==> config.mk <==
export PLATFORM = asap7
export DESIGN_NAME = apb_slave_regfile
export DESIGN_NICKNAME = d
export VERILOG_FILES = /design/src/rtl/apb_slave_regfile.sv
export SDC_FILE = /design/constraint.sdc
export NUM_CORES = 1
export LEC_CHECK = 0
export ABC_AREA = 1
export BUFFER_PORTS_ARGS = -buffer_cell BUFx4_ASAP7_75t_R
export CAP_MARGIN = 20
export CORE_MARGIN = 1
export CORE_UTILIZATION = 55
export CORNER = TC
export DETAILED_ROUTE_END_ITERATION = 8
export GPL_ROUTABILITY_DRIVEN = 0
export PLACE_DENSITY_LB_ADDON = 0.12
export SLEW_MARGIN = 30
export SYNTH_ARGS = -nofsm -noshare
export SYNTH_HDL_FRONTEND = slang
export SYNTH_SLANG_ARGS = --single-unit
==> constraint.sdc <==
# times in ps, capacitances in fF
create_clock -name clk -period 340 [get_ports clk]
set_input_delay 34 -clock clk [delete_from_list [all_inputs] [get_ports clk]]
set_output_delay 34 -clock clk [all_outputs]
set_load 2 [all_outputs]
==> src/rtl/apb_slave_regfile.sv <==
// APB completer with NUM_REGS RW registers, a read-only ID and a transfer counter.
// Define APB_SLVERR_EN to flag illegal accesses on PSLVERR.
module apb_slave_regfile #(
    parameter int unsigned NUM_REGS    = 8,
    parameter logic [31:0] BASE_ADDR   = 32'h0000_0000,
    parameter int unsigned WAIT_CYCLES = 0,
    parameter logic [31:0] ID_VALUE    = 32'hA7B0_0001
) (
    input  logic        clk,
    input  logic        rst_n,
    input  logic        PSEL,
    input  logic        PENABLE,
    input  logic        PWRITE,
    input  logic [31:0] PADDR,
    input  logic [31:0] PWDATA,
    output logic        PREADY,
    output logic [31:0] PRDATA,
    output logic        PSLVERR
);

    localparam int unsigned IDX_W     = (NUM_REGS > 1) ? $clog2(NUM_REGS) : 1;
    localparam logic [31:0] ID_OFF    = 32'(NUM_REGS * 4);
    localparam logic [31:0] CNT_OFF   = ID_OFF + 32'd4;
    localparam logic [3:0]  WAIT_LOAD = 4'((WAIT_CYCLES > 0) ? (WAIT_CYCLES - 1) : 0);

    typedef enum logic [1:0] {ST_IDLE, ST_WAIT, ST_RESP} state_t;

    state_t             state;
    logic [3:0]         wait_cnt;
    logic [31:0]        addr_q;
    logic [31:0]        wdata_q;
    logic               write_q;
    logic [31:0]        xfer_cnt;
    logic [31:0]        regs [NUM_REGS];

    logic [31:0]        dec_addr;
    logic               dec_write;
    logic [31:0]        off;
    logic               hit_rw;
    logic               hit_id;
    logic               hit_cnt;
    logic [IDX_W-1:0]   idx;
    logic               illegal;
    logic [31:0]        resp_data;
    logic               resp_err;
    logic               setup;

    assign setup = PSEL && !PENABLE;

    // In IDLE the decode looks at the live bus so a zero-wait response can be
    // produced on the setup edge; afterwards it uses the latched transfer.
    always_comb begin
        dec_addr  = (state == ST_IDLE) ? PADDR  : addr_q;
        dec_write = (state == ST_IDLE) ? PWRITE : write_q;
        off       = dec_addr - BASE_ADDR;
        hit_rw    = (off < ID_OFF) && (off[1:0] == 2'b00);
        hit_id    = (off == ID_OFF);
        hit_cnt   = (off == CNT_OFF);
        idx       = off[IDX_W+1:2];
        illegal   = !(hit_rw || hit_id || hit_cnt) || (dec_write && !hit_rw);
        resp_data = '0;
        if (!dec_write) begin
            if (hit_rw)
                resp_data = regs[idx];
            else if (hit_id)
                resp_data = ID_VALUE;
            else if (hit_cnt)
                resp_data = xfer_cnt;
        end
`ifdef APB_SLVERR_EN
        resp_err = illegal;
`else
        resp_err = 1'b0;
`endif
    end

    always_ff @(posedge clk or negedge rst_n) begin
        if (!rst_n) begin
            state    <= ST_IDLE;
            wait_cnt <= '0;
            addr_q   <= '0;
            wdata_q  <= '0;
            write_q  <= 1'b0;
            xfer_cnt <= '0;
            PREADY   <= 1'b0;
            PRDATA   <= '0;
            PSLVERR  <= 1'b0;
            for (int unsigned i = 0; i < NUM_REGS; i++)
                regs[i] <= '0;
        end else begin
            case (state)
                ST_IDLE: begin
                    if (setup) begin
                        addr_q  <= PADDR;
                        wdata_q <= PWDATA;
                        write_q <= PWRITE;
                        if (WAIT_CYCLES == 0) begin
                            state   <= ST_RESP;
                            PREADY  <= 1'b1;
                            PRDATA  <= resp_data;
                            PSLVERR <= resp_err;
                        end else begin
                            wait_cnt <= WAIT_LOAD;
                            state    <= ST_WAIT;
                        end
                    end
                end
                ST_WAIT: begin
                    if (!PSEL) begin
                        state <= ST_IDLE;
                    end else if (wait_cnt == 4'd0) begin
                        state   <= ST_RESP;
                        PREADY  <= 1'b1;
                        PRDATA  <= resp_data;
                        PSLVERR <= resp_err;
                    end else begin
                        wait_cnt <= wait_cnt - 4'd1;
                    end
                end
                ST_RESP: begin
                    if (dec_write && !illegal)
                        regs[idx] <= wdata_q;
                    xfer_cnt <= xfer_cnt + 32'd1;
                    PREADY   <= 1'b0;
                    PRDATA   <= '0;
                    PSLVERR  <= 1'b0;
                    state    <= ST_IDLE;
                end
                default: state <= ST_IDLE;
            endcase
        end
    end

endmodule

---- Word-level counts from Yosys, hierarchy flattened ----
Index checks and enable logic that the tools add are counted.
cells by class
  add/subtract/negate cells ............... 2
  order comparisons ....................... 3
  eq/ne operators ......................... 8
  mux-type cells .......................... 28
  bitwise logic cells ..................... 2
  reduce and logical (&&, ||, !) cells .... 21
operators with widths
  cell                                                       number
  two-way mux 32 bit                                         11
  bitwise mux 256 bit                                        1
  binary-select mux 32 bit (select 3 bit)                    1
  demux 32 bit (select 3 bit)                                1
  one-hot mux 32 bit (3 select lines)                        1
  equality test 32 x 6 -> 1 bit (second input constant)      2
  adder 32 x 1 -> 32 bit (second input constant)             1
  < comparator 32 x 6 -> 1 bit (second input constant)       1
  two-way mux 1 bit                                          7
  two-way mux 2 bit                                          3
  != test 2 bit (second input constant)                      3
  one-hot mux 1 bit (3 select lines)                         2
  AND reduction 2 bit                                        3
  logical AND 1 bit                                          5
  greater-or-equal comparator 4 bit (second input constant)  1
  zero test 1 bit                                            4
  zero test 2 bit                                            2
  zero test 4 bit                                            1
  < comparator 4 x 1 -> 1 bit (second input constant)        1
  NOT 3 -> 4 bit                                             1
  one-hot mux 2 bit (2 select lines)                         1
  AND reduction 4 bit                                        1
  subtractor 4 x 1 -> 4 bit (second input constant)          1
  logical OR 1 bit                                           3
  6 further kinds                                            6
word-level totals
  bits in registers ....................... 393
  input bits .............................. 69
  output and inout bits ................... 34
  logic and storage cells ................. 81

---- Logic depth before layout (Yosys ltp) ----
Gate-level depths: netlist (run 1).
  depth in word-level cells ............... 11
  depth in mapped cells ................... 13
  gate-level depth less buffers ........... 10

---- Worst setup path after synthesis (run 1) ----
OpenSTA, ideal clock, no wires.
  kind .................................... reg2reg
  start ................................... reg PREADY (netlist name)
  end ..................................... reg PRDATA[10]
  setup time .............................. 24.5 ps
  arrival ................................. 313.4 ps
  data required time ...................... 315.5 ps
  slack ................................... 2.2 ps
  cell stages (with the launch flop) ...... 13
  buffers on the path ..................... 4
  clock period less this slack ............ 337.8 ps
  path through ............................ DFFASRHQNx1 > BUFx6f > BUFx12f > NAND2x1 > OAI21x1 > INVx2 > BUFx4f > BUFx2 > OA21x2 > OAI21x1 > AOI21x1 > NOR3x1 > OAI21x1
RTL lines
  what                    RTL line  text
  end signal: assignment  100       PRDATA <= resp_data;
  end signal: assignment  114       PRDATA <= resp_data;
  end: declaration        17        output logic [31:0] PRDATA,

==> results of run 1 <==
## Yosys cell counts
library cell / n
AOI22x1_ASAP7_75t_R: 62
AND4x1_ASAP7_75t_R: 2
OA21x2_ASAP7_75t_R: 66
XOR2x2_ASAP7_75t_R: 19
AND2x2_ASAP7_75t_R: 8
AOI21x1_ASAP7_75t_R: 71
AND3x1_ASAP7_75t_R: 15
BUFx2_ASAP7_75t_R: 88
BUFx4_ASAP7_75t_R: 1
AOI211x1_ASAP7_75t_R: 2
INVx2_ASAP7_75t_R: 4
NOR2x2_ASAP7_75t_R: 2
BUFx3_ASAP7_75t_R: 53
NAND2x2_ASAP7_75t_R: 1
NOR2x1_ASAP7_75t_R: 129
XNOR2x2_ASAP7_75t_R: 3
NAND3x1_ASAP7_75t_R: 259
AO21x1_ASAP7_75t_R: 69
BUFx6f_ASAP7_75t_R: 11
NOR3x2_ASAP7_75t_R: 2
INVx1_ASAP7_75t_R: 355
NOR3x1_ASAP7_75t_R: 36
BUFx5_ASAP7_75t_R: 3
TIEHIx1_ASAP7_75t_R: 1
NAND2x1_ASAP7_75t_R: 358
TIELOx1_ASAP7_75t_R: 1
OR2x2_ASAP7_75t_R: 4
BUFx4f_ASAP7_75t_R: 1
OAI21x1_ASAP7_75t_R: 387
DFFASRHQNx1_ASAP7_75t_R: 386
OR3x1_ASAP7_75t_R: 2
BUFx12f_ASAP7_75t_R: 27
OR4x1_ASAP7_75t_R: 2
INVx5_ASAP7_75t_R: 1
## power by group
part           switching (mW)  leakage (nW)  internal [mW]  total, mW
logic                    1.66           264          0.858       2.52
registers               0.110          56.2           1.01       1.13
clock network           0.492          14.1          0.538       1.03
total                    2.27           334           2.41       4.68
## metal layers
metal  global-route usage [%]  wire (um)
M2                       31.1       2840
M3                       25.8       4010
M4                       2.84        958
M5                       1.54        134
M6                          0          0
M7                     0.0736          5
## stage by stage
step / utilization [%] / setup TNS, ps / setup WS [ps] / total power [mW] / std cells
6_report: 66.8 / -5424 / -28.2 / 4.68 / 3423
5_1_grt: 66.8 / -8314 / -37.4 / 4.82 / 3423
4_1_cts: 66.1 / -4287 / -21.8 / 4.64 / 3408
3_5_place_dp: 61.9 / -3810 / -22.8 / 3.42 / 3167
3_3_place_gp: 61.9 / -1764 / -18.8 / 3.40 / 3167
2_1_floorplan: - / 0 / 2.16 / 2.88 / 2816
## worst paths after layout
kind                            startpoint         end  slack, ps  cells after the start
max in group asynchronous            rst_n  addr_q[12]        219                      6
worst min-delay path                PWRITE     write_q          2                      4
min in group asynchronous            rst_n   regs[129]         12                      5
worst max-delay path                PREADY   regs[112]        -28                     10
worst max register to register      PREADY   regs[112]        -28                     10
worst min register to register   regs[149]   regs[149]         65                      3
## critical path, delay by kind of cell, from the launching register on
family / cells / cell delay (ps)
flops: 1 / 66
compound gates: 2 / 61
simple gates: 3 / 50
buf+inv: 5 / 132
## area by class of cell
type,instances,area [um2]
timing repair buffer,518,56.1
clock buffer,31,8.51
tap,233,6.79
inverter,360,16.1
fill,3236,211
clock inverter,9,0.744
multi-input combinational,1499,174
sequential,386,146
tie,387,16.9
## state kept, by name (all words and copies together) (netlist names)
name      flops
PRDATA       32
PREADY        1
addr_q       32
regs        256
wdata_q      32
write_q       1
xfer_cnt     32
## what timing repair did
item | CTS | global route
setup buffers | 4 | 7
endpoints found under the setup margin | 299 | 299
pin swaps | 8 | 41
gates cloned | 5 | 6
hold endpoints to repair | 300 | 2
hold buffers | 192 | 2
## logic make-up after synthesis
family / Yosys count / share of synthesized area (%)
AO/OA/AOI/OAI: 657 / 21.3
XOR/XNOR: 22 / 0.992
buffers and inverters: 544 / 10.2
flip-flops: 386 / 41.2
other: 2 / 0.0246
AND/OR/NAND/NOR: 820 / 26.4
==> results summary, run 1 <==
The final-layout worst hold slack is 2.08 ps. The total via count in the routed design is 24600. On the final layout, the worst clock skew is 9.62 ps.

The total I/O pin count is 103. The post-synthesis to final-layout area growth is 19.7%. Max-cap violations in this run came to 0. Averaged over all synthesized cells, the footprint is approximately 0.15 um2.

After synthesis, the netlist uses 34 different library cells. The signal on the critical path passes through BUFx6f > BUFx6f > NAND2x2 > OAI21x1 > BUFx6f > NOR2x2 > INVx4 > BUFx24 > OAI21x1 > NAND2x1. In this run, synthesis produced a sequential element count of 386. The starting utilization of the core area came out at 55.8%. At the worst endpoint, the arrival time is 452 ps. The cell area after placement came out at 395 um2.

Leaving out fill and tap cells, the most frequent cell in the layout is OAI21x1_ASAP7_75t_R. STA classifies the critical path startpoint as a register. The path class of the tightest hold or removal check is in2reg.

The clock root buffer is BUFx8_ASAP7_75t_R. The wire length reported by the detailed router is slightly below 8000 um. For the pin with the worst max-slew slack, the measured transition is roughly 200 ps. The leakage power summed over all cells is between 300 and 400 nW.

The post-route minimum period came out at roughly 370 ps. The number of global-route vias before repair is between 20000 and 25000. The max-slew violation count came out at 0. TritonCTS built the clock tree. The antenna diode count came out at 0.

The clock insertion delay at the later pin of the skew report came out at 97 ps. The finished cells cover 426 um2. Once detail routing completed, the nets flagged for antenna violations numbered 0. Setup slack on the critical path of the routed design comes to -28.2 ps. The number of setup violations in the final report is 298. The maximum number of pins on one net before global-route repair came out at approximately 130. STA puts the critical path data required time at approximately 420 ps. The first detailed-routing pass ran for 4 iterations.

The type of the setup path with the least slack is reg2reg. Dividing the detail-routed wire length by the instance count gives between 2 and 2.5 um. Global routing used 12.5% of the available tracks across all layers. The total overflow left after global routing is 0. In the layout the commonest cells are OAI21x1_ASAP7_75t_R, DFFASRHQNx1_ASAP7_75t_R, TIEHIx1_ASAP7_75t_R, NAND2x1_ASAP7_75t_R, INVx1_ASAP7_75t_R. The final reports fail on negative setup slack. The cell that appears most often on the critical path is BUFx6f_ASAP7_75t_R. The longest clock path from root to sink contains 3 buffers. The mapped cell area came out at between 300 and 400 um2. In the post-synthesis netlist, the biggest area contributors are DFFASRHQNx1_ASAP7_75t_R, OAI21x1_ASAP7_75t_R, NAND3x1_ASAP7_75t_R. The H-tree depth reported by CTS came out at 1. The critical path's largest stage delay is approximately 66 ps. In this run the tightest slew margin relative to its limit is 36.4%. The power per unit of standard cell area is 11000 mW/mm2. The run finished, with violations left.

The largest vdd supply drop is 8.62 mV. The number of clock buffers inserted by TritonCTS is 23. The biggest area contributor in the post-synthesis netlist is DFFASRHQNx1_ASAP7_75t_R. The hold violation count in the final report is 0. The number of warning messages in the yosys log came out at 1. Port buffering added 101 buffers.

Of the cells placed in the final design, the portion with a size suffix greater than 1 is 21.6%. The die covers 752 um2. Summed over its instances, the top area cell type makes up 41.2% of the synthesized netlist area. The placement row count came out at 93. The core area is 637 um2. The height of the die is 27.4 um.

For this run, design rule violations remaining after detail routing come to 0. The maximum frequency from static timing analysis is roughly 2.7 GHz. The width of the die is 27.4 um. The net total in the final layout is 3244. Setup repair after global routing could not meet its margin everywhere. The number of vias per cell is 7.18.

The clock transition time at the flip-flop clock pins of the worst setup and hold paths came out at 19 ps. The number of instances in the synthesized netlist is 2431. The peak fanout along the critical path is 30. Dividing the final minimum period by the clock period gives 108%. The master of the slowest instance on the critical path is DFFASRHQNx1_ASAP7_75t_R. The critical path endpoint category is a register.

The proportion of synthesized chip area in sequential cells is just over 40%. In this run, the number of DRC markers left after iteration 0 of detailed routing was ~510. CTS saw 386 sinks. The first global-routing pass estimated around 12000 um of wire.

Summed over all nets, the half-perimeter wirelength after detailed placement is 5430 um.
(Power assumes the default switching activity.)
==> inputs of run 2 (changes only) <==
--- a/config.mk
+++ b/config.mk
@@ -5,7 +5,6 @@
 export SDC_FILE = /design/constraint.sdc
 export NUM_CORES = 1
 export LEC_CHECK = 0
-export ABC_AREA = 1
 export BUFFER_PORTS_ARGS = -buffer_cell BUFx4_ASAP7_75t_R
 export CAP_MARGIN = 20
 export CORE_MARGIN = 1
@@ -14,6 +13,7 @@
 export DETAILED_ROUTE_END_ITERATION = 8
 export GPL_ROUTABILITY_DRIVEN = 0
 export PLACE_DENSITY_LB_ADDON = 0.12
+export SETUP_SLACK_MARGIN = 5.0
 export SLEW_MARGIN = 30
 export SYNTH_ARGS = -nofsm -noshare
 export SYNTH_HDL_FRONTEND = slang
==> results summary, run 2 <==
Result of the run: finished with violations (unchanged). Violated checks: negative setup slack (unchanged). The max-slew violation count came out at 0 (unchanged). The share of flip-flops with an asynchronous set or reset was 100% (unchanged). The most area-hungry cell type in the Yosys netlist is DFFASRHQNx1_ASAP7_75t_R (unchanged). The count of buffers from port buffering is 101 (unchanged). The combinational share of power is 20.7% (was 53.9%).

The number of different library cells in the post-synthesis netlist came out at 35 (was 34). The proportion of synthesized chip area in sequential cells came to 48.9% (was 41.2%). The hold violation count in the final report came to 0 (unchanged). The switching fraction of total power is 33.0% (was 48.4%). The H-tree depth reported by CTS is 1 (unchanged). The post-detailed-placement half-perimeter wirelength came out at 5030 um (was 5430 um).

The actual transition at the worst max-transition pin came to 237 ps (was 203 ps). The nature of the critical path startpoint was a register (unchanged). The path category of the worst min-delay check was in2reg (unchanged). The ratio of final minimum period to clock period is 107% (was 108%). The flip-flop count of the largest register after layout is 256 (unchanged). The worst clock skew on the final layout came out at 9.24 ps (was 9.62 ps). The post-synthesis to final-layout area growth came to 22.4% (was 19.7%). The number of clock buffers inserted by TritonCTS came out at 22 (was 23). Cells along the critical path: BUFx3 > BUFx6f > OR2x6 > AND4x1 > OA211x2 > OA211x2 > BUFx6f > AO21x1 > AO21x1 (was BUFx6f > BUFx6f > NAND2x2 > OAI21x1 > BUFx6f > NOR2x2 > INVx4 > BUFx24 > OAI21x1 > NAND2x1). The master of the slowest instance on the critical path is DFFASRHQNx1_ASAP7_75t_R (unchanged).

The maximum clock insertion buffer count is 3 (unchanged). The mapped cell area is 299 um2 (was 356 um2). The routed length per placed instance is 2.75 um (was 2.32 um).

The type of the setup path with the least slack is reg2reg (unchanged). The part of the total power dissipated in the clock network is 38.6% (was 22.0%). The maximum number of pins on one net before global-route repair came out at 80 (was 132). The max-cap violation count came out at 0 (unchanged). The height of the die is 25.3 um (was 27.4 um).

The antenna diode count came out at 0 (unchanged). The register with the highest flop count is regs (unchanged). The total I/O pin count came out at 103 (unchanged). The top cell type's share of synthesized area was 48.9% (was 41.2%). The total global-route track usage came out at 14.6% (was 12.5%). The length of the first detailed-routing pass in iterations came out at 5 (was 4).

Top cells by area, synth: DFFASRHQNx1_ASAP7_75t_R, OA21x2_ASAP7_75t_R, BUFx2_ASAP7_75t_R (was DFFASRHQNx1_ASAP7_75t_R, OAI21x1_ASAP7_75t_R, NAND3x1_ASAP7_75t_R). The clock root buffer is BUFx8_ASAP7_75t_R (unchanged). The core area came out at 540 um2 (was 637 um2). The critical path endpoint category was a register (unchanged). The number of instances in the synthesized netlist came out at 2054 (was 2431). The clock sink count came to 386 (unchanged).

The detailed router's first-iteration violation count is 749 (was 506). Most common library cells after synthesis: DFFASRHQNx1_ASAP7_75t_R, OA21x2_ASAP7_75t_R, INVx1_ASAP7_75t_R (was OAI21x1_ASAP7_75t_R, DFFASRHQNx1_ASAP7_75t_R, NAND2x1_ASAP7_75t_R). The net total in the final layout came to 2801 (was 3244). The largest vdd supply drop came out at 3.66 mV (was 8.62 mV). Most used cells in the layout excluding fill and tap cells: DFFASRHQNx1_ASAP7_75t_R, TIEHIx1_ASAP7_75t_R, OA21x2_ASAP7_75t_R, INVx1_ASAP7_75t_R, AO21x1_ASAP7_75t_R (was OAI21x1_ASAP7_75t_R, DFFASRHQNx1_ASAP7_75t_R, TIEHIx1_ASAP7_75t_R, NAND2x1_ASAP7_75t_R, INVx1_ASAP7_75t_R). The placement row count came to 86 (was 93). The clock insertion delay at the later pin of the skew report was 95 ps (was 97 ps). The final worst slack came to -25.0 ps (was -28.2 ps). The maximum frequency from static timing analysis is 2.74 GHz (was 2.72 GHz).

The post-route setup TNS came out at -4008 ps (was -5424 ps). The number of vias per cell was 8.01 (was 7.18). The library cell with the highest instance count after synthesis was DFFASRHQNx1_ASAP7_75t_R (was OAI21x1_ASAP7_75t_R).

The number of register bits inferred by synthesis came out at 386 (unchanged). The peak fanout along the critical path came out at 8 (was 30). The width of the die came out at 25.3 um (was 27.4 um). The sequential power share came out at 40.7% (was 24.1%).

The remaining global-route overflow came out at 0 (unchanged). The required time reported for the critical path endpoint came out at 423 ps (about the same). The wire length of the first global-routing pass was 11900 um (was 12300 um). The number of global-route vias before repair came out at 20800 (was 22600). The post-route minimum period came to 365 ps (was 368 ps).

The critical path's largest stage delay is 71 ps (was 66 ps). The wire length reported by the detailed router was 8030 um (was 7960 um). The number of nets still failing antenna checks after routing is 0 (unchanged). The number of warning messages in the yosys log came to 1 (unchanged). The power per unit of standard cell area is 7080 mW/mm2 (was 11000 mW/mm2). The clock tree from TritonCTS is built (unchanged). The most common flop cell mapped by yosys was DFFASRHQNx1_ASAP7_75t_R (unchanged). The number of setup violations in the final report is 301 (was 298).

RSZ-0062 raised after global routing: yes (unchanged). The number of DRC violations after detailed routing came out at 0 (unchanged). The tightest slew margin relative to the limit came to 26.1% (was 36.4%). The die footprint came out at 642 um2 (was 752 um2). The leakage power summed over all cells is 323 nW (was 334 nW). The total via count in the routed design is 23400 (was 24600). The share of layout cells above drive strength 1 is 36.0% (was 21.6%). The net switching power of the design is 856 uW (was 2.27 mW). The data arrival time of the worst path came out at 448 ps (was 452 ps). The average cell area after synthesis was 0.146 um2 (about the same). The clock transition time at the flip-flop clock pins of the worst setup and hold paths came out at 17 ps (was 19 ps). The starting utilization of the core area came out at 55.4% (was 55.8%). The total power after layout came to 2.59 mW (was 4.68 mW). The internal power consumption is 1.74 mW (was 2.41 mW). The final-layout worst hold slack came out at 3.17 ps (was 2.08 ps).
[run 2: changes by cell type after synthesis, sizes merged, moves of 61 or more]
| cell | change |
|---|---|
| AND3 | +117 |
| INV | -141 |
| AOI22 | -61 |
| NAND2 | -348 |
| OA21 | +222 |
| OAI21 | -375 |
| AO21 | +111 |
| NAND3 | -258 |
| OR4 | +142 |
[run 2: kinds of logic (layout without fill, tap and decap cells)]
| group | count (synthesis) | in the layout | synth area share [%] |
|---|---|---|---|
| other | 2 | 387 | 0.0292 |
| flip-flops | 386 | 386 | 48.9 |
| AO/OA/AOI/OAI | 737 | 738 | 26.8 |
| XOR/XNOR | 23 | 23 | 1.23 |
| AND/OR/NAND/NOR | 469 | 470 | 14.6 |
| buffers and inverters | 437 | 744 | 8.51 |
[run 2: critical path: cells and delay by family (launching register included)]
| family | cells | cell delay (ps) |
|---|---|---|
| buffers and inverters | 3 | 84 |
| AO/OA/AOI/OAI | 4 | 140 |
| flip-flops | 1 | 71 |
| AND/OR/NAND/NOR | 2 | 51 |
[run 2: path summary, 6_finish.rpt]
kind	startpoint	endpoint	slack [ps]	depth (start not counted)
worst min-delay path	PWDATA[15]	wdata_q[15]	3	4
worst min register to register	PRDATA[20]	PRDATA[20]	57	1
worst max-delay path	PREADY	PRDATA[22]	-25	9
max in group asynchronous	rst_n	regs[136]	214	7
worst max register to register	PREADY	PRDATA[22]	-25	9
min in group asynchronous	rst_n	xfer_cnt[12]	5	5
[run 2: timing repair]
action | CTS | global route
endpoints found under the setup margin | 303 | 312
pin swaps | 20 | 15
hold buffers | 149 | 3
cloned | 15 | 10
setup buffers | 13 | 5
resized for setup | 76 | 39
endpoints found under the hold margin | 268 | 3
[run 2: per-stage QoR]
stage               instance area, um2  worst slack (ps)  std cells  utilization [%]
floorplan                          316             -40.3       2439                -
global placement                   337             -18.3       2683             62.3
detailed placement                 337             -16.5       2683             62.3
CTS                                362             -22.8       2900             67.0
global route                       366             -29.9       2920             67.8
finish                             366             -25.0       2920             67.8
[run 2: layer usage]
metal  up-vias  track usage [%]  wire (um)
M1        8130                -          -
M7           -                0          0
M3        2137             30.1       4020
M6           0                0          5
M4         119             4.39       1280
M2       13000             35.3       2600
M5           2             1.57        120
[run 2: final cells by class]
type | instances | area (um2)
clock inverters | 9 | 0.773
tie cells | 387 | 16.9
flip-flops and latches | 386 | 146
well taps | 172 | 5.02
repair buffers | 485 | 50.3
clock buffers | 31 | 8.12
inverters | 219 | 9.64
multi-input cells | 1231 | 129
fillers | 2689 | 174
[run 2: power by group through the flow]
| stage | logic (mW) | clock network, mW | registers, mW |
|---|---|---|---|
| finish | 0.538 | 1.00 | 1.05 |
| global route | 0.558 | 1.04 | 1.06 |
| CTS | 0.521 | 0.996 | 1.05 |
| detailed placement | 0.472 | 0 | 1.08 |
| global placement | 0.469 | 0 | 1.08 |
| floorplan | 0.364 | 0 | 1.04 |
